This design was run with a modified .lib file in place of the original IHP SG13G2 PDK's. Gate delays, capacitances and power were changed (see the excerpt below), so these are not the results of the original IHP SG13G2. The PDK's .lef, .gds and wire RC files are unchanged.

File: src/rtl/pe_stream_feeder.sv
// pe_stream_feeder: buffered stream transmitter for one PE-group operand
// channel. The host fills a local buffer through a write port; a start
// command replays a window of that buffer BlockCount times over a
// valid/ready handshake toward the PE group.
module pe_stream_feeder #(
  parameter int DataWidth       = 32,
  parameter int BufferWidth     = 4,
  parameter int BufferSize      = 16,
  parameter int BlockCount      = 4,
  parameter int BlockCountWidth = 2
) (
  input  logic                   clk,
  input  logic                   aclr,
  input  logic                   WrEn,
  input  logic [BufferWidth-1:0] WrAddr,
  input  logic [DataWidth-1:0]   WrData,
  input  logic                   Start,
  input  logic [BufferWidth-1:0] StartAddr,
  input  logic [BufferWidth:0]   Length,
  output logic                   Busy,
  output logic                   Done,
  output logic [DataWidth-1:0]   DataOut,
  output logic                   DataOutValid,
  input  logic                   DataOutRdy,
  output logic                   DataOutLast
);

  typedef enum logic [1:0] {
    IDLE = 2'd0,
    SEND = 2'd1,
    DONE = 2'd2
  } state_t;

  localparam logic [BufferWidth:0]       SizeVal  = (BufferWidth+1)'(BufferSize);
  localparam logic [BufferWidth:0]       LenOne   = (BufferWidth+1)'(1);
  localparam logic [BufferWidth-1:0]     AddrOne  = BufferWidth'(1);
  localparam logic [BlockCountWidth-1:0] PassLast = BlockCountWidth'(BlockCount - 1);
  localparam logic [BlockCountWidth-1:0] PassOne  = BlockCountWidth'(1);

  state_t state, state_nxt;

  logic [DataWidth-1:0]       mem [BufferSize];
  logic [BufferWidth-1:0]     addr;
  logic [BufferWidth-1:0]     base;
  logic [BufferWidth:0]       len;
  logic [BufferWidth:0]       word_cnt;
  logic [BlockCountWidth-1:0] pass_cnt;
  logic [DataWidth-1:0]       data_q;
  logic                       valid_q;

  logic                       start_ok;
  logic                       accept;
  logic                       hs;
  logic                       wr_ok;
  logic                       word_last;
  logic                       pass_last;
  logic [BufferWidth-1:0]     addr_inc;

  assign start_ok  = Start && (Length != '0) && (Length <= SizeVal);
  assign word_last = (word_cnt == (len - LenOne));
  assign pass_last = (pass_cnt == PassLast);
  assign addr_inc  = addr + AddrOne;

  // State register
  always_ff @(posedge clk or negedge aclr) begin
    if (!aclr) state <= IDLE;
    else       state <= state_nxt;
  end

  // Next-state and handshake decode
  always_comb begin
    state_nxt = state;
    accept    = 1'b0;
    hs        = 1'b0;
    wr_ok     = 1'b0;
    case (state)
      IDLE: begin
        if (start_ok) begin
          accept    = 1'b1;
          state_nxt = SEND;
        end
        // A write colliding with an accepted start is dropped so the first
        // word read out is the pre-existing buffer content.
        wr_ok = WrEn && !start_ok;
      end
      SEND: begin
        if (valid_q && DataOutRdy) begin
          hs = 1'b1;
          if (word_last && pass_last) state_nxt = DONE;
        end
      end
      DONE:    state_nxt = IDLE;
      default: state_nxt = IDLE;
    endcase
  end

  // Buffer storage, window pointers and registered stream output
  always_ff @(posedge clk or negedge aclr) begin
    if (!aclr) begin
      for (int unsigned i = 0; i < BufferSize; i++) mem[i] <= '0;
      addr     <= '0;
      base     <= '0;
      len      <= '0;
      word_cnt <= '0;
      pass_cnt <= '0;
      data_q   <= '0;
      valid_q  <= 1'b0;
    end else begin
      if (wr_ok) mem[WrAddr] <= WrData;
      if (accept) begin
        base     <= StartAddr;
        len      <= Length;
        addr     <= StartAddr;
        word_cnt <= '0;
        pass_cnt <= '0;
        data_q   <= mem[StartAddr];
        valid_q  <= 1'b1;
      end else if (hs) begin
        if (!word_last) begin
          addr     <= addr_inc;
          word_cnt <= word_cnt + LenOne;
          data_q   <= mem[addr_inc];
        end else if (!pass_last) begin
          // Pass boundary reloads the window head in the same cycle: no bubble.
          addr     <= base;
          word_cnt <= '0;
          pass_cnt <= pass_cnt + PassOne;
          data_q   <= mem[base];
        end else begin
          valid_q  <= 1'b0;
        end
      end
    end
  end

  assign DataOut      = data_q;
  assign DataOutValid = valid_q;
  assign DataOutLast  = valid_q && word_last;
  assign Busy         = (state != IDLE);
  assign Done         = (state == DONE);

endmodule

File: config.mk
export PLATFORM = ihp-sg13g2
export DESIGN_NAME = pe_stream_feeder
export DESIGN_NICKNAME = d
export VERILOG_FILES = /design/src/rtl/pe_stream_feeder.sv
export SDC_FILE = /design/constraint.sdc
export NUM_CORES = 1
export LEC_CHECK = 0
export BUFFER_PORTS_ARGS = -buffer_cell sg13g2_buf_4
export CAP_MARGIN = 40
export CORE_MARGIN = 17
export CORE_UTILIZATION = 50
export CTS_CLUSTER_SIZE = 8
export DETAILED_ROUTE_END_ITERATION = 16
export LIB_FILES = /design/modified/sg13g2_stdcell_typ_1p20V_25C.lib
export PLACE_DENSITY = 0.75
export SYNTH_ARGS = -nofsm -noshare
export SYNTH_HDL_FRONTEND = slang
export SYNTH_SLANG_ARGS = --single-unit
File: constraint.sdc
create_clock -name clk -period 3.9 [get_ports clk]
set_clock_uncertainty 0.2 [all_clocks]
set_input_delay 0.195 -clock clk [delete_from_list [all_inputs] [get_ports clk]]
set_output_delay 0.195 -clock clk [all_outputs]
set_load 0.02 [all_outputs]
File: ihp-sg13g2_excerpts/config.mk
# Excerpt of ihp-sg13g2/config.mk
# A value set with ?= is a default, which the design's own settings replace.
export DONT_USE_CELLS += \
sg13g2_lgcp_1 \
sg13g2_sighold \
sg13g2_slgcp_1 \
sg13g2_dfrbp_2
export IO_PLACER_V ?= Metal2
export IO_PLACER_H ?= Metal3
export MIN_ROUTING_LAYER    ?= Metal2
export MAX_ROUTING_LAYER    ?= Metal5
File: ihp-sg13g2_excerpts/tech.lef
# Excerpt of ihp-sg13g2/lef/sg13g2_tech.lef
LAYER Metal2
  TYPE ROUTING ;
  DIRECTION VERTICAL ;
  PITCH 0.48 ;
  WIDTH 0.20 ;
END Metal2
LAYER Metal3
  TYPE ROUTING ;
  DIRECTION HORIZONTAL ;
  PITCH 0.42 ;
  WIDTH 0.20 ;
END Metal3
LAYER Metal4
  TYPE ROUTING ;
  DIRECTION VERTICAL ;
  PITCH 0.48 ;
  WIDTH 0.20 ;
END Metal4
LAYER Metal5
  TYPE ROUTING ;
  DIRECTION HORIZONTAL ;
  PITCH 0.42 ;
  WIDTH 0.20 ;
END Metal5
# Excerpt of ihp-sg13g2/lef/sg13g2_stdcell.lef
SITE CoreSite
  CLASS CORE ;
  SIZE 0.48 BY 3.78 ;
END CoreSite
File: ihp-sg13g2_excerpts/setRC.tcl
# Excerpt of ihp-sg13g2/setRC.tcl
# kohm/um and pF/um, for estimates until the routed wires are extracted.
set_layer_rc -layer Metal2 -resistance 2.53519E-03 -capacitance 1.69121E-04
set_layer_rc -layer Metal3 -resistance 1.54329E-03 -capacitance 1.82832E-04
set_layer_rc -layer Metal4 -resistance 6.31424E-04 -capacitance 1.66454E-04
set_layer_rc -layer Metal5 -resistance 6.84051E-04 -capacitance 8.57431E-05
set_wire_rc -signal -resistance 2.07259E-03 -capacitance 1.73072E-04
set_wire_rc -clock -resistance 2.48603E-03 -capacitance 1.44812E-04
File: ihp-sg13g2_excerpts/modified/cells.lib
/* Modified .lib (not the original IHP SG13G2 values) */
/* Excerpt of the modified library that the flow read. Cells: for some kinds of gate, the type with
   the most instances after synthesis of the first run. It also covers part of the worst setup path
   after layout of the first run. Delay tables are given for some arcs of that path, cut to the rows
   and columns near its slews and loads. Where several tables fit an arc's edges, the slowest sets
   its delay; tables that set no delay on this path are left out. The other tables are samples, cut
   to their first index points. Everything else is left out. */
/* /design/modified/sg13g2_stdcell_typ_1p20V_25C.lib (modified) */
library (sg13g2_stdcell_typ_1p20V_25C) {
  delay_model : table_lookup;
  capacitive_load_unit (1,pf);
  leakage_power_unit : "1pW";
  time_unit : "1ns";
  voltage_unit : "1V";
  nom_voltage : 1.2;
  power_lut_template (POWER_7x7ds1) {
    variable_1 : input_transition_time;
    variable_2 : total_output_net_capacitance;
  }
  lu_table_template (TIMING_DELAY_7x7ds1) {
    variable_1 : input_net_transition;
    variable_2 : total_output_net_capacitance;
  }
  power_lut_template (passive_POWER_7x1ds1) {
    variable_1 : input_transition_time;
  }
  cell (sg13g2_a21oi_1) {
    area : 9.072;
    cell_leakage_power : 141.951;
    pin (Y) {
      direction : "output";
      function : "!((A1*A2)+B1)";
      max_capacitance : 0.3;
      timing () {
        related_pin : "A2";
        timing_sense : negative_unate;
        timing_type : combinational;
        cell_rise (TIMING_DELAY_7x7ds1) {
          index_1 ("0.0186, 0.0966");
          index_2 ("0.001, 0.0234, 0.039");
          values ( \
            "0.0406597, 0.137974, 0.204831", \
            "0.0615121, 0.162531, 0.229492" \
          );
        }
      }
    }
    pin (A1) {
      direction : "input";
      capacitance : 0.00289336;
      rise_capacitance : 0.00286648;
      fall_capacitance : 0.00292024;
    }
    pin (A2) {
      direction : "input";
      capacitance : 0.00292751;
      rise_capacitance : 0.00297199;
      fall_capacitance : 0.00288303;
    }
    pin (B1) {
      direction : "input";
      capacitance : 0.00276316;
      rise_capacitance : 0.00283085;
      fall_capacitance : 0.00269548;
    }
  }
  cell (sg13g2_and2_1) {
    area : 9.072;
    cell_leakage_power : 174.765;
    pin (X) {
      direction : "output";
      function : "(A*B)";
      max_capacitance : 0.3;
      timing () {
        related_pin : "A";
        timing_sense : positive_unate;
        timing_type : combinational;
        cell_rise (TIMING_DELAY_7x7ds1) {
          index_1 ("0.0186, 0.0966");
          index_2 ("0.001, 0.0234, 0.039");
          values ( \
            "0.0510491, 0.104013, 0.137664", \
            "0.0758351, 0.129549, 0.163141" \
          );
        }
      }
    }
    pin (A) {
      direction : "input";
      capacitance : 0.0033816;
      rise_capacitance : 0.00338401;
      fall_capacitance : 0.00337918;
    }
    pin (B) {
      direction : "input";
      capacitance : 0.00337304;
      rise_capacitance : 0.00344403;
      fall_capacitance : 0.00330204;
    }
  }
  cell (sg13g2_buf_1) {
    area : 7.2576;
    cell_leakage_power : 81.6346;
    pin (X) {
      direction : "output";
      function : "A";
      max_capacitance : 0.3;
    }
    pin (A) {
      direction : "input";
      capacitance : 0.0028066;
      rise_capacitance : 0.00284299;
      fall_capacitance : 0.00277022;
    }
  }
  cell (sg13g2_buf_2) {
    area : 9.072;
    pin (X) {
      direction : "output";
      function : "A";
      max_capacitance : 0.6;
      timing () {
        related_pin : "A";
        timing_sense : positive_unate;
        timing_type : combinational;
        cell_rise (TIMING_DELAY_7x7ds1) {
          index_1 ("0.174, 0.3294");
          index_2 ("0.0468, 0.078, 0.1296");
          values ( \
            "0.148535, 0.182686, 0.238838", \
            "0.179179, 0.212775, 0.2686" \
          );
        }
      }
    }
    pin (A) {
      direction : "input";
      capacitance : 0.00324788;
      rise_capacitance : 0.00330212;
      fall_capacitance : 0.00319364;
    }
  }
  cell (sg13g2_dfrbpq_1) {
    area : 48.9888;
    cell_leakage_power : 684.091;
    pin (Q) {
      direction : "output";
      function : "IQ";
      max_capacitance : 0.3;
      timing () {
        related_pin : "CLK";
        timing_sense : non_unate;
        timing_type : rising_edge;
        cell_rise (TIMING_DELAY_7x7ds1) {
          index_1 ("0.0186, 0.0966");
          index_2 ("0.039, 0.0648");
          values ( \
            "0.267521, 0.340109", \
            "0.306165, 0.378392" \
          );
        }
      }
    }
    pin (CLK) {
      direction : "input";
      capacitance : 0.00324053;
      rise_capacitance : 0.00347414;
      fall_capacitance : 0.00296797;
      internal_power () {
        rise_power (passive_POWER_7x1ds1) {
          index_1 ("0.0186, 0.0966");
          values ( \
            "0.019111, 0.0184427" \
          );
        }
      }
    }
    pin (D) {
      direction : "input";
      capacitance : 0.00166096;
      rise_capacitance : 0.00164915;
      fall_capacitance : 0.00167277;
    }
    pin (RESET_B) {
      direction : "input";
      capacitance : 0.00595139;
      rise_capacitance : 0.00596301;
      fall_capacitance : 0.0059417;
    }
    ff (IQ,IQN) {
      clear : "RESET_B'";
      clocked_on : "CLK";
      next_state : "D";
    }
  }
  cell (sg13g2_inv_1) {
    area : 5.4432;
    cell_leakage_power : 72.4537;
    pin (Y) {
      direction : "output";
      function : "!(A)";
      max_capacitance : 0.3;
      timing () {
        related_pin : "A";
        timing_sense : negative_unate;
        timing_type : combinational;
        cell_rise (TIMING_DELAY_7x7ds1) {
          index_1 ("0.0186, 0.0966, 0.174");
          index_2 ("0.001, 0.0234");
          values ( \
            "0.0187139, 0.0772562", \
            "0.0362484, 0.115915", \
            "0.045008, 0.146537" \
          );
        }
      }
    }
    pin (A) {
      direction : "input";
      capacitance : 0.00378503;
      rise_capacitance : 0.00385334;
      fall_capacitance : 0.00371674;
    }
  }
  cell (sg13g2_mux2_1) {
    area : 18.144;
    cell_leakage_power : 253.729;
    pin (X) {
      direction : "output";
      function : "(!S*A0)+(S*A1)";
      max_capacitance : 0.3;
      internal_power () {
        related_pin : "S";
        rise_power (POWER_7x7ds1) {
          index_1 ("0.0186, 0.0966");
          index_2 ("0.001, 0.0234, 0.039");
          values ( \
            "0.00980291, 0.010214, 0.0102437", \
            "0.00970426, 0.0100945, 0.0101575" \
          );
        }
      }
    }
    pin (A0) {
      direction : "input";
      capacitance : 0.00319763;
      rise_capacitance : 0.00324646;
      fall_capacitance : 0.00314879;
    }
    pin (A1) {
      direction : "input";
      capacitance : 0.0033173;
      rise_capacitance : 0.00336594;
      fall_capacitance : 0.00326867;
    }
    pin (S) {
      direction : "input";
      capacitance : 0.00580786;
      rise_capacitance : 0.00586108;
      fall_capacitance : 0.00575463;
    }
  }
  cell (sg13g2_mux4_1) {
    area : 38.1024;
    pin (X) {
      direction : "output";
      function : "(A0*(!S0*!S1))+(A1*(S0*!S1))+(A2*(!S0*S1))+(A3*(S0*S1))";
      max_capacitance : 0.3;
      timing () {
        related_pin : "S0";
        timing_sense : negative_unate;
        timing_type : combinational;
        when : "(A2 * !A3 * S1)";
        cell_fall (TIMING_DELAY_7x7ds1) {
          index_1 ("0.0966, 0.174, 0.3294");
          index_2 ("0.001, 0.0234, 0.039");
          values ( \
            "0.257871, 0.346754, 0.391122", \
            "0.285654, 0.37444, 0.418326", \
            "0.326533, 0.415109, 0.458817" \
          );
        }
      }
    }
    pin (A0) {
      direction : "input";
      capacitance : 0.00319976;
      rise_capacitance : 0.00324976;
      fall_capacitance : 0.00314976;
    }
    pin (A1) {
      direction : "input";
      capacitance : 0.0031737;
      rise_capacitance : 0.00322063;
      fall_capacitance : 0.00312678;
    }
    pin (A2) {
      direction : "input";
      capacitance : 0.00319821;
      rise_capacitance : 0.00324622;
      fall_capacitance : 0.00315019;
    }
    pin (A3) {
      direction : "input";
      capacitance : 0.00326923;
      rise_capacitance : 0.0033159;
      fall_capacitance : 0.00322255;
    }
    pin (S0) {
      direction : "input";
      capacitance : 0.0094861;
      rise_capacitance : 0.0113053;
      fall_capacitance : 0.00766693;
    }
    pin (S1) {
      direction : "input";
      capacitance : 0.00577076;
      rise_capacitance : 0.00583429;
      fall_capacitance : 0.00570722;
    }
  }
  cell (sg13g2_nand2_1) {
    area : 7.2576;
    cell_leakage_power : 92.62;
    pin (Y) {
      direction : "output";
      function : "!(A*B)";
      max_capacitance : 0.3;
      internal_power () {
        related_pin : "B";
        rise_power (POWER_7x7ds1) {
          index_1 ("0.0186, 0.0966");
          index_2 ("0.001, 0.0234");
          values ( \
            "0.00195651, 0.00210449", \
            "0.0018035, 0.00196796" \
          );
        }
      }
    }
    pin (A) {
      direction : "input";
      capacitance : 0.00291479;
      rise_capacitance : 0.00295692;
      fall_capacitance : 0.00287266;
    }
    pin (B) {
      direction : "input";
      capacitance : 0.0030079;
      rise_capacitance : 0.00312699;
      fall_capacitance : 0.0028888;
    }
  }
  cell (sg13g2_nand4_1) {
    area : 10.8864;
    pin (Y) {
      direction : "output";
      function : "!(A*B*C*D)";
      max_capacitance : 0.3;
      timing () {
        related_pin : "C";
        timing_sense : negative_unate;
        timing_type : combinational;
        cell_fall (TIMING_DELAY_7x7ds1) {
          index_1 ("0.0186, 0.0966");
          index_2 ("0.001, 0.0234");
          values ( \
            "0.0752302, 0.244258", \
            "0.099598, 0.272747" \
          );
        }
      }
    }
    pin (A) {
      direction : "input";
      capacitance : 0.00289974;
      rise_capacitance : 0.00293149;
      fall_capacitance : 0.00286798;
    }
    pin (B) {
      direction : "input";
      capacitance : 0.00304044;
      rise_capacitance : 0.00313805;
      fall_capacitance : 0.00294283;
    }
    pin (C) {
      direction : "input";
      capacitance : 0.00305936;
      rise_capacitance : 0.0031698;
      fall_capacitance : 0.00294892;
    }
    pin (D) {
      direction : "input";
      capacitance : 0.00302933;
      rise_capacitance : 0.00315248;
      fall_capacitance : 0.00290619;
    }
  }
  cell (sg13g2_nor2_1) {
    area : 7.2576;
    cell_leakage_power : 66.3388;
    pin (Y) {
      direction : "output";
      function : "!(A+B)";
      max_capacitance : 0.3;
      timing () {
        related_pin : "A";
        timing_sense : negative_unate;
        timing_type : combinational;
        cell_rise (TIMING_DELAY_7x7ds1) {
          index_1 ("0.0186, 0.0966, 0.174");
          index_2 ("0.001, 0.0234");
          values ( \
            "0.0314609, 0.129688", \
            "0.049208, 0.15303", \
            "0.058851, 0.173397" \
          );
        }
      }
    }
    pin (A) {
      direction : "input";
      capacitance : 0.00392248;
      rise_capacitance : 0.00388571;
      fall_capacitance : 0.00395924;
    }
    pin (B) {
      direction : "input";
      capacitance : 0.00376559;
      rise_capacitance : 0.00386067;
      fall_capacitance : 0.00367049;
    }
  }
  cell (sg13g2_o21ai_1) {
    area : 9.072;
    cell_leakage_power : 105.111;
    pin (Y) {
      direction : "output";
      function : "!((A1+A2)*B1)";
      max_capacitance : 0.3;
      timing () {
        related_pin : "A1";
        timing_sense : negative_unate;
        timing_type : combinational;
        cell_rise (TIMING_DELAY_7x7ds1) {
          index_1 ("0.0186, 0.0966, 0.174");
          index_2 ("0.001, 0.0234");
          values ( \
            "0.0501311, 0.16772", \
            "0.0715112, 0.192024", \
            "0.085413, 0.212824" \
          );
        }
      }
    }
    pin (A1) {
      direction : "input";
      capacitance : 0.00404586;
      rise_capacitance : 0.00415702;
      fall_capacitance : 0.0039347;
    }
    pin (A2) {
      direction : "input";
      capacitance : 0.00400872;
      rise_capacitance : 0.00423305;
      fall_capacitance : 0.00378439;
    }
    pin (B1) {
      direction : "input";
      capacitance : 0.00385156;
      rise_capacitance : 0.00395954;
      fall_capacitance : 0.00374357;
    }
  }
  cell (sg13g2_or3_1) {
    area : 12.7008;
    cell_leakage_power : 147.527;
    pin (X) {
      direction : "output";
      function : "(A+B+C)";
      max_capacitance : 0.3;
      timing () {
        related_pin : "A";
        timing_sense : positive_unate;
        timing_type : combinational;
        cell_rise (TIMING_DELAY_7x7ds1) {
          index_1 ("0.0186, 0.0966");
          index_2 ("0.001, 0.0234");
          values ( \
            "0.0535818, 0.109724", \
            "0.0875169, 0.143986" \
          );
        }
      }
    }
    pin (A) {
      direction : "input";
      capacitance : 0.0028796;
      rise_capacitance : 0.00289134;
      fall_capacitance : 0.00286786;
    }
    pin (B) {
      direction : "input";
      capacitance : 0.00280567;
      rise_capacitance : 0.00284646;
      fall_capacitance : 0.00276488;
    }
    pin (C) {
      direction : "input";
      capacitance : 0.00266742;
      rise_capacitance : 0.00277432;
      fall_capacitance : 0.00256053;
    }
  }
  cell (sg13g2_xnor2_1) {
    area : 14.5152;
    cell_leakage_power : 138.285;
    pin (Y) {
      direction : "output";
      function : "!(A^B)";
      max_capacitance : 0.3;
      timing () {
        related_pin : "A";
        timing_sense : non_unate;
        timing_type : combinational;
        cell_rise (TIMING_DELAY_7x7ds1) {
          index_1 ("0.0186, 0.0966");
          index_2 ("0.001, 0.0234, 0.039");
          values ( \
            "0.0353575, 0.12117, 0.179626", \
            "0.0532596, 0.142079, 0.200771" \
          );
        }
      }
    }
    pin (A) {
      direction : "input";
      capacitance : 0.00624019;
      rise_capacitance : 0.00627703;
      fall_capacitance : 0.00620335;
    }
    pin (B) {
      direction : "input";
      capacitance : 0.00564802;
      rise_capacitance : 0.00567167;
      fall_capacitance : 0.00562438;
    }
  }
}
# results with the modified .lib
# Word level (Yosys, flattened, before mapping)
# Index checks and enable logic that the tools add are counted.
[totals]
register_bits = 567
latchBits = 0
mem_bits_rw = 0
rom_bits = 0
in_bits = 50
output_inout_bits = 36
wordCells = 106
mem_count = 0
[classes]
n_addsub = 4
multipliers = 0
n_div = 0
n_lt_le_gt_ge = 6
eq_ne = 9
n_shift = 0
n_mux = 41
bitwise_logic = 4
reduce_logical = 18
[ops]
columns = ["operator", "n"]
rows = [
  ["$bwmux 512", 1],
  ["$bmux 32 s4", 3],
  ["$mux 32", 11],
  ["$demux 32 s4", 1],
  ["$ge 5x5->1 const B", 4],
  ["$mux 5", 4],
  ["$not 4->5", 4],
  ["$mux 4", 4],
  ["$mux 2", 7],
  ["$mux 1", 9],
  ["$reduce_and 3->1", 3],
  ["$ne 2x2->1 const B", 4],
  ["$reduce_bool 2->1", 4],
  ["$logic_and 1x1->1", 7],
  ["$add 5x1->5 const B", 1],
  ["$eq 5x5->1", 1],
  ["$le 5x5->1 const B", 1],
  ["$lt 5x1->1 const B", 1],
  ["$reduce_bool 5->1", 1],
  ["$sub 5x1->5 const B", 1],
  ["$add 4x1->4 const B", 1],
  ["$eq 2x2->1 const B", 2],
  ["$pmux 2 s2", 1],
  ["$ne 3x3->1 const B", 1],
  ["5 further kinds", 5],
]

# Depth between registers and ports, before layout
# Gate-level depths: netlist of the first run.
[depth]
ltp_word = 8
mapped_depth = 12
depth_no_buf = 6

# Least setup slack after synthesis of the first run
# No wires, ideal clock.
[synth_timing]
path_kind = "input to register"
startpoint = "input port StartAddr[2]"
endpoint = "register data_q[10] (netlist: DataOut[10])"
t_arrival_ns = 1.050
required_ns = 3.572
path_slack_ns = 2.523
path_stages = 7
n_path_buf = 3
cell_sequence = "buf_2 > buf_2 > buf_4 > mux4_1 > mux4_1 > nor2_1 > a221oi_1"
[synth_via]
elab_chain_len = 5
[synth_rtl]
columns = ["item", "line", "rtl"]
rows = [
  ["start, declared", "18", "input logic [BufferWidth-1:0] StartAddr,"],
  ["$not 4->5 (implied by the code)", "116", "data_q <= mem[StartAddr];"],
  ["$bmux 32 s4", "116", ""],
  ["$mux 32 (implied by the code) (2 in a row)", "116", ""],
  ["$mux 32", "110", "if (accept) begin"],
  ["end signal, assigned", "116", ""],
  ["end signal, assigned", "122", "data_q <= mem[addr_inc];"],
  ["end signal, assigned", "128", "data_q <= mem[base];"],
  ["end, declared", "48", "logic [DataWidth-1:0] data_q;"],
]
# Every way passes these cells. The select of a mux whose other input is x is not followed.
# A chain may end at the register's enable or synchronous reset.

# Final worst setup path of the first run
[layout_timing]
startpoint = "register addr[1]"
endpoint = "register data_q[18] (netlist: DataOut[18])"
[layout_via]
elab_chain_len = 8
[layout_rtl]
columns = ["item", "line", "rtl"]
rows = [
  ["start, declared", "43", "logic [BufferWidth-1:0] addr;"],
  ["start signal, assigned", "113", "addr <= StartAddr;"],
  ["start signal, assigned", "120", "addr <= addr_inc;"],
  ["start signal, assigned", "125", "addr <= base;"],
  ["$add 4x1->4", "62", "assign addr_inc = addr + AddrOne;"],
  ["$not 4->5 (implied by the code)", "122", ""],
  ["$bmux 32 s4", "122", ""],
  ["$mux 32 (implied by the code) (2 in a row)", "122", ""],
  ["$mux 32", "119", "if (!word_last) begin"],
  ["$mux 32", "118", "end else if (hs) begin"],
  ["$mux 32", "110", ""],
]
# Every way passes these cells. The select of a mux whose other input is x is not followed.

# Cells and area after synthesis of the first run, for the excerpt's cell types
[synth_cell_usage]
columns = ["cell", "n", "total_area_um2"]
rows = [
  ["dfrbpq_1", 567, 27776.6],
  ["mux2_1", 528, 9580.0],
  ["mux4_1", 443, 16879.4],
  ["nand2_1", 102, 740.3],
  ["buf_1", 99, 718.5],
  ["buf_2", 98, 889.1],
  ["nor2_1", 54, 391.9],
  ["a21oi_1", 50, 453.6],
  ["inv_1", 42, 228.6],
  ["nand4_1", 39, 424.6],
  ["o21ai_1", 15, 136.1],
  ["and2_1", 9, 81.6],
  ["xnor2_1", 4, 58.1],
  ["or3_1", 4, 50.8],
  ["other types (23)", 274, 4840.7],
  ["total", 2328, 63249.9],
]

# Cell delays on the worst setup path of the routed design of the first run
# Loads are pin plus wire capacitance. Wire resistance can move a delay away from a plain table lookup.
[layout_launch]
path_kind = "register to register"
launch_clock_arrival_ns = 0.2768
[layout_arcs]
columns = ["cell", "pins", "edges", "wire_delay_in_ns", "in_slew_ns", "fanout", "load_pF", "arc_delay_ns", "t_out_ns"]
rows = [
  ["dfrbpq_1", "CLK->Q", "rise->rise", 0.0000, 0.0195, 8, 0.0595, 0.3250, 0.6018],
  ["buf_2", "A->X", "rise->rise", 0.0003, 0.2473, 8, 0.0809, 0.1986, 0.8007],
  ["buf_1", "A->X", "rise->rise", 0.0026, 0.1332, 5, 0.0582, 0.1992, 1.0025],
  ["buf_1", "A->X", "rise->rise", 0.0004, 0.1882, 8, 0.0611, 0.2163, 1.2192],
  ["buf_1", "A->X", "rise->rise", 0.0016, 0.1975, 5, 0.0472, 0.1883, 1.4090],
  ["buf_1", "A->X", "rise->rise", 0.0010, 0.1542, 8, 0.0757, 0.2414, 1.6514],
  ["buf_1", "A->X", "rise->rise", 0.0020, 0.2431, 4, 0.0368, 0.1729, 1.8263],
  ["mux4_1", "S0->X", "rise->fall", 0.0008, 0.1217, 1, 0.0062, 0.2874, 2.1146],
  ["nand2_1", "B->Y", "fall->rise", 0.0000, 0.0585, 1, 0.0043, 0.0479, 2.1625],
  ["nand4_1", "C->Y", "rise->fall", 0.0000, 0.0517, 1, 0.0042, 0.1096, 2.2722],
  ["a21oi_1", "A2->Y", "fall->rise", 0.0000, 0.0820, 1, 0.0045, 0.0731, 2.3454],
  ["a221oi_1", "B2->Y", "rise->fall", 0.0000, 0.0654, 1, 0.0046, 0.0622, 2.4076],
]
[layout_capture]
t_arrival_ns = 2.4076
required_ns = 3.8420
path_slack_ns = 1.4344

# results with the modified .lib
==> out/results.ini, run 1 <==
[sta]
slew_headroom_pct=58.8
tightestPinTransition_ps=1030
drv_fanout=1
finalSetupViolCount=0
holdWs_ps=56.7
finalMaxSlewViolations=0
max_freq_mhz=406
rsz0062_at_grt=false
finalHoldViolations=0
min_period_ps=2470
fin_crit_sh_pct=63.2
worst_slack_ps=1430
final.setup.tns_ps=0

[synthesis]
synth_cell_type_count=37
netlist_area_mm2=0.0632
synth.avg_cell_area_um2=27.2
yosysTopAreaCellShare_pct=43.9
ys.flop_type=dfrbpq_1
yosysWarnings=1
yosys-top-cells-area=dfrbpq_1 44%, mux4_1 27%, mux2_1 15%
syn_nets=2378
yosysSeqAreaShare_pct=43.9
synth-seq-cells=567
synth_top_area_cell=dfrbpq_1
synth_cells=2328

[placement]
dp_slack_ps=1490
io_buffers=85
dp_hpwl_mm=101
globalplace.congestion=0.488

[pwr]
ir_drop_mv=23.2
p_sw_share_pct=18.2
leakage_nw=5020
cellPowerDensity_mw_per_mm2=531
p_total_w=0.0363
clkPwrFrac_pct=23.3
p_int_w=0.0297
power.switching_w=0.00660
comb_power_share_pct=25.3
power_frac_seq_pct=51.3

[critical_path]
crit_top_cell=buf_1
path_cells=buf_2 > buf_1 > buf_1 > buf_1 > buf_1 > buf_1 > mux4_1 > nand2_1 > nand4_1 > a21oi_1 > a221oi_1
startpoint_type=register
slowest_stage=dfrbpq_1
path_max_fanout=8
path_class=register to register
required_ps=3840
max_stage_delay_ps=320
cp-end-kind=register
cp.arrival_ps=2410

[global_routing]
grt_overflow=0
grt_pass1_wl_mm=202
grt_usage_pct=11.5
antenna_found_initial=0
grt_pass1_vias=23900
grt_max_degree=17

[detailed_routing]
dr.pass1.iters=5
drc=0
wl_metal3_mm=63.2
routed-via-count=23200
wl_metal4_mm=6.31
antenna_left=0
wl_metal2_mm=68.3
totalWireLength_mm=138
drt_iter0_markers=1775
routedWlPerCell_um=51.4
drt-vias-per-instance=8.66

[run_status]
status=finished with violations
violations=max-fanout violations

[final_layout]
diodes=0
fin_nets=2722
area_growth_pct=7.89
drive_above_1_share_pct=8.06

[flow_run]
max-cap-violations=0

[die]
die_x_um=390
taps=0
die_h_um=390
die_area_mm2=0.152
initial_utilization_pct=50.7
num_rows=93
io_pins=86
coreArea_mm2=0.125

[clocking]
cts_tree=built
cts_resized=0
cts_max_level=4
cts-root-buf=buf_16
clockBufferDepth=3
cts_buffers=88
numClockSinks=567
postCtsSetupRepairBufs=0
insertion_delay_ps=280
cts.clk_slew.worst_paths_ps=20

[min_path]
min_path_type=input port to register

==> critical path, delay by kind of cell, from the launching register on <==
| kind | cells | cell delay, ps |
|---|---|---|
| AO/OA/AOI/OAI | 2 | 130 |
| buffers and inverters | 6 | 1220 |
| flip-flops | 1 | 320 |
| multiplexers | 1 | 290 |
| AND/OR/NAND/NOR | 2 | 160 |
==> cells in the mapped netlist (all sizes together), types with 9 or more instances <==
library cell / number
mux4: 443
a221oi: 35
and2: 9
nand4: 39
buf: 305
nand2: 109
nand3: 44
nor2: 56
nand3b: 33
nor2b: 12
mux2: 528
o21ai: 15
inv: 42
a21oi: 51
dfrbpq: 567
==> sequential cells by signal, summed over array words and instances, names as in the netlist <==
register	count
mem	512
DataOut	32
len	5
word_cnt	5
addr	4
base	4
pass_cnt	2
state	2
DataOutValid	1
==> repair_timing <==
item	4_1_cts	5_1_grt
setup endpoints to repair	0	0
hold buffers	43	0
hold endpoints to repair	200	0
==> cells by family (layout without fill, tap and decap cells) <==
group	Yosys count	after routing	share of synthesized area, %
multiplexers	971	971	41.8
flip-flops	567	567	43.9
XOR/XNOR	7	7	0.161
AND/OR/NAND/NOR	329	329	4.73
buffers and inverters	347	699	7.49
AO/OA/AOI/OAI	107	107	1.87
==> power by group through the flow <==
| stage | Clock (W) | Combinational, W | Sequential, W |
|---|---|---|---|
| 3_5_place_dp | 0 | 0.00903 | 0.0187 |
| 2_1_floorplan | 0 | 0.00764 | 0.0182 |
| 4_1_cts | 0.00844 | 0.00912 | 0.0186 |
| 5_1_grt | 0.00866 | 0.00953 | 0.0187 |
| 3_3_place_gp | 0 | 0.00891 | 0.0186 |
| 6_report | 0.00846 | 0.00919 | 0.0186 |
==> stage by stage <==
step | std cells | utilization (%) | cell area, um2
after global placement | 2539 | 50.6 | 63100
after floorplan | 2328 | - | 63300
after detailed placement | 2539 | 50.6 | 63100
final | 2680 | 54.6 | 68200
after CTS | 2680 | 54.6 | 68200
after global routing | 2680 | 54.6 | 68200
==> per-layer routing <==
layer   GRT usage, %  share of wire [%]
Metal4         0.483                4.6
Metal3          18.9                 46
Metal5             0              0.075
Metal2          27.6                 50
==> path summary, 6_finish.rpt <==
check / start / slack (ps) / to / cells past startpoint
worst max-delay path: addr[1]$_DFFE_PN0P_ / 1430 / DataOut[18]$_DFFE_PN0P_ / 11
worst max register to register: addr[1]$_DFFE_PN0P_ / 1430 / DataOut[18]$_DFFE_PN0P_ / 11
min in group asynchronous: aclr / 100 / mem[250]$_DFFE_PN0P_ / 2
worst min register to register: DataOut[0]$_DFFE_PN0P_ / 90 / DataOut[0]$_DFFE_PN0P_ / 2
max in group asynchronous: aclr / 2520 / mem[87]$_DFFE_PN0P_ / 6
worst min-delay path: WrData[12] / 60 / mem[172]$_DFFE_PN0P_ / 3
==> cell usage in the layout, fill, tap and decap left out, types with 39 or more instances in the layout <==
cell,netlist,final
dlygate4sd3_1,0,43
buf_16,33,97
nor2_1,54,54
a21oi_1,50,50
nand2_1,102,102
nand4_1,39,39
mux4_1,443,443
buf_1,99,417
inv_1,42,42
buf_4,40,85
mux2_1,528,528
nand3_1,44,44
dfrbpq_1,567,567
==> final cells by class <==
class	instances	area, um2
clock buffer	98	4410
fill	5998	56600
inverter	42	229
multi-input combinational	1414	30700
sequential	567	27800
timing repair buffer	559	5090
Power figures use the tool's default switching activity.
==> run 2, diff against run 1 <==
- ABC_AREA: default -> 1
- PLACE_DENSITY: 0.75 -> 0.74
- clock period: 3.9 -> 2.59 ns (I/O delays scaled with it)
# results with the modified .lib
==> run 2 against run 1 <==
Clock power rose by 51%; area after synthesis increased by 8.6%; combinational power increased by 120%; the run still ends with max-fanout violations unresolved; die area up 7.9%; first-iteration DRC count increased by 94%; largest power group unchanged; routed wire length is 38% higher; largest cell class unchanged; critical path type is now input port to register; register-to-register slack worse by 920 ps; synthesized cell count up 130%.
==> out/results.ini, run 2 <==
[synthesis]
synth_common_cells=1353 x a21oi_1, 917 x nor2_1, 701 x nand2_1  ; was 567 x dfrbpq_1, 528 x mux2_1, 443 x mux4_1
synth_cell_type_count=33  ; was 37
yosysSeqAreaShare_pct=40.4  ; was 43.9%
synth-seq-cells=567  ; unchanged
netlist_area_mm2=0.0687  ; was 0.0632 mm2
ys.flop_type=dfrbpq_1  ; unchanged
yosysWarnings=1  ; unchanged
syn_nets=5338  ; was 2378
synth_most_common_cell=a21oi_1  ; was dfrbpq_1
yosys-top-cells-area=dfrbpq_1 40%, a21oi_1 18%, nor2_1 9.7%  ; was dfrbpq_1 44%, mux4_1 27%, mux2_1 15%
yosysTopAreaCellShare_pct=40.4  ; was 43.9%
synth_top_area_cell=dfrbpq_1  ; unchanged
synth_cells=5288  ; was 2328
synth.avg_cell_area_um2=13.0  ; was 27.2 um2

[global_routing]
antenna_found_initial=0  ; unchanged
grt_pass1_wl_mm=282  ; was 202 mm
grt_usage_pct=14.7  ; was 11.5%
grt_pass1_vias=37900  ; was 23900
grt_overflow=0  ; unchanged
grt_max_degree=17  ; unchanged

[critical_path]
cp-end-kind=register  ; unchanged
max_stage_delay_ps=400  ; was 320 ps
crit_top_cell=dlygate4sd3_1  ; was buf_1
path_max_fanout=6  ; was 8
cp.arrival_ps=2170  ; was 2410 ps
path_cells=dlygate4sd3_1 > buf_4 > nor2_1 > nand3_1 > nand2_2 > and3_1 > nand3_1 > nor2_2 > dlygate4sd3_1 > nor2_1 > a21oi_1 > dlygate4sd3_1  ; was buf_2 > buf_1 > buf_1 > buf_1 > buf_1 > buf_1 > mux4_1 > nand2_1 > nand4_1 > a21oi_1 > a221oi_1
required_ps=2550  ; was 3840 ps
path_class=input port to register  ; was register to register
crit_family=buffers and inverters  ; unchanged
critPathBufInv=4  ; was 6
startpoint=Length[2]  ; was addr[1]$_DFFE_PN0P_
startpoint_type=input port  ; was register
slowest_stage=dlygate4sd3_1  ; was dfrbpq_1
reg2reg_from=state[0]$_DFFE_PN0P_  ; was addr[1]$_DFFE_PN0P_

[clocking]
cts_tree=built  ; unchanged
cts_max_level=4  ; unchanged
numClockSinks=567  ; unchanged
insertion_delay_ps=280  ; about the same
cts_buffers=88  ; unchanged
cts.clk_slew.worst_paths_ps=20  ; about the same
postCtsSetupRepairBufs=0  ; unchanged
clockBufferDepth=3  ; unchanged
cts-root-buf=buf_16  ; unchanged

[final_layout]
largest_register_ffs=512  ; unchanged
final_cell_mix=1353 x a21oi_1, 917 x nor2_1, 753 x buf_1  ; was 567 x dfrbpq_1, 528 x mux2_1, 443 x mux4_1
area_growth_pct=9.43  ; was 7.89%
fin_nets=5898  ; was 2722
top_register=mem  ; unchanged
diodes=0  ; unchanged
final_common_cell=a21oi_1  ; was dfrbpq_1
drive_above_1_share_pct=4.95  ; was 8.06%

[sta]
finalHoldViolations=0  ; unchanged
rsz0062_at_grt=false  ; unchanged
final.setup.tns_ps=0  ; unchanged
tightestPinTransition_ps=491  ; was 1030 ps
max_freq_mhz=452
finalMaxSlewViolations=0  ; unchanged
slew_headroom_pct=80.4  ; was 58.8%
drv_fanout=1  ; unchanged
fin_crit_sh_pct=85.4
min_period_ps=2210
finalSetupViolCount=0  ; unchanged

[min_path]
holdCritStartpoint=mem[479]$_DFFE_PN0P_  ; was WrData[12]
min_path_type=register to register  ; was input port to register

[die]
die_area_mm2=0.164  ; was 0.152 mm2
die_h_um=405  ; was 390 um
num_rows=97  ; was 93
initial_utilization_pct=50.6  ; was 50.7%
die_x_um=405  ; was 390 um
io_pins=86  ; unchanged
coreArea_mm2=0.136  ; was 0.125 mm2
taps=0  ; unchanged

[run_status]
status=finished with violations  ; unchanged
violations=max-fanout violations  ; unchanged

[detailed_routing]
wl_metal4_mm=17.5  ; was 6.31 mm
routedWlPerCell_um=32.4  ; was 51.4 um
wl_metal3_mm=90.7  ; was 63.2 mm
drt_iter0_markers=3443  ; was 1775
drt-vias-per-instance=6.97  ; was 8.66
wl_metal2_mm=80.8  ; was 68.3 mm
antenna_left=0  ; unchanged
totalWireLength_mm=190  ; was 138 mm
routed-via-count=40800  ; was 23200
drc=0  ; unchanged
dr.pass1.iters=5  ; unchanged

[pwr]
p_total_w=0.0673  ; was 0.0363 W
cellPowerDensity_mw_per_mm2=895  ; was 531 mW/mm2
ir_drop_mv=25.3  ; was 23.2 mV
leakage_nw=5110  ; was 5020 nW

[placement]
dp_hpwl_mm=145  ; was 101 mm
io_buffers=85  ; unchanged
globalplace.congestion=0.514  ; was 0.488

[flow_run]
max-cap-violations=0  ; unchanged

-- run 2: stage by stage --
stage | hold slack [ps] | utilization (%) | worst slack, ps | std cells | area, um2
2_1_floorplan | 20.9 | - | 1340 | 5288 | 68700
3_3_place_gp | 71.2 | 51.5 | 508 | 5706 | 69900
3_5_place_dp | 72.0 | 51.5 | 473 | 5706 | 69900
4_1_cts | 13.2 | 55.4 | 413 | 5856 | 75200
5_1_grt | 37.5 | 55.4 | 270 | 5856 | 75200
6_report | 79.2 | 55.4 | 378 | 5856 | 75200
-- run 2: cells by family after synthesis --
family | after synthesis | share of synthesized area [%]
muxes | 5 | 0.132
and+or+nand+nor | 1922 | 21.4
buffers and inverters | 842 | 11.9
DFF | 567 | 40.4
xor gates and xnor gates | 9 | 0.190
AOI/OAI and AO/OA | 1943 | 26.0
-- run 2: cell type report --
| class | instances | area (um2) |
|---|---|---|
| Timing Repair Buffer | 950 | 8220 |
| Clock buffer | 98 | 4410 |
| Inverter | 362 | 2000 |
| Sequential cell | 567 | 27800 |
| Fill cell | 7660 | 60500 |
| Multi-Input combinational cell | 3879 | 32800 |
-- run 2: timing repair --
| action | 4_1_cts | 5_1_grt |
|---|---|---|
| endpoints found under the hold margin | 386 | 0 |
| hold buffers | 52 | 0 |
| gates resized for setup | 0 | 0 |
-- run 2: power breakdown --
group | switching [W] | internal (W) | total (W)
Clock | 0.00323 | 0.00961 | 0.0128
Sequential | 0.00326 | 0.0312 | 0.0344
Combinational | 0.0120 | 0.00806 | 0.0200
-- run 2: tightest hold or removal path, stage by stage, from the launching register on --
cell      delay [ps]
dfrbpq_1         180
nor2_1            50
a21oi_1           20
-- run 2: metal layers --
layer	GRT usage (%)	vias to the layer above	part of all wire, %
Metal5	0	-	0.45
Metal4	0.938	106	9.2
Metal3	25.4	2452	48
Metal2	33.3	19100	43
Metal1	-	19200	-
-- run 2: final timing paths --
path,endpoint,slack [ps],cells after the start
setup / recovery,mem[268]$_DFFE_PN0P_,380,12
hold / removal,mem[479]$_DFFE_PN0P_,80,2
setup reg to reg,mem[268]$_DFFE_PN0P_,510,8
hold reg to reg,mem[479]$_DFFE_PN0P_,80,2
max in group asynchronous,mem[157]$_DFFE_PN0P_,1210,6
min in group asynchronous,mem[111]$_DFFE_PN0P_,170,2
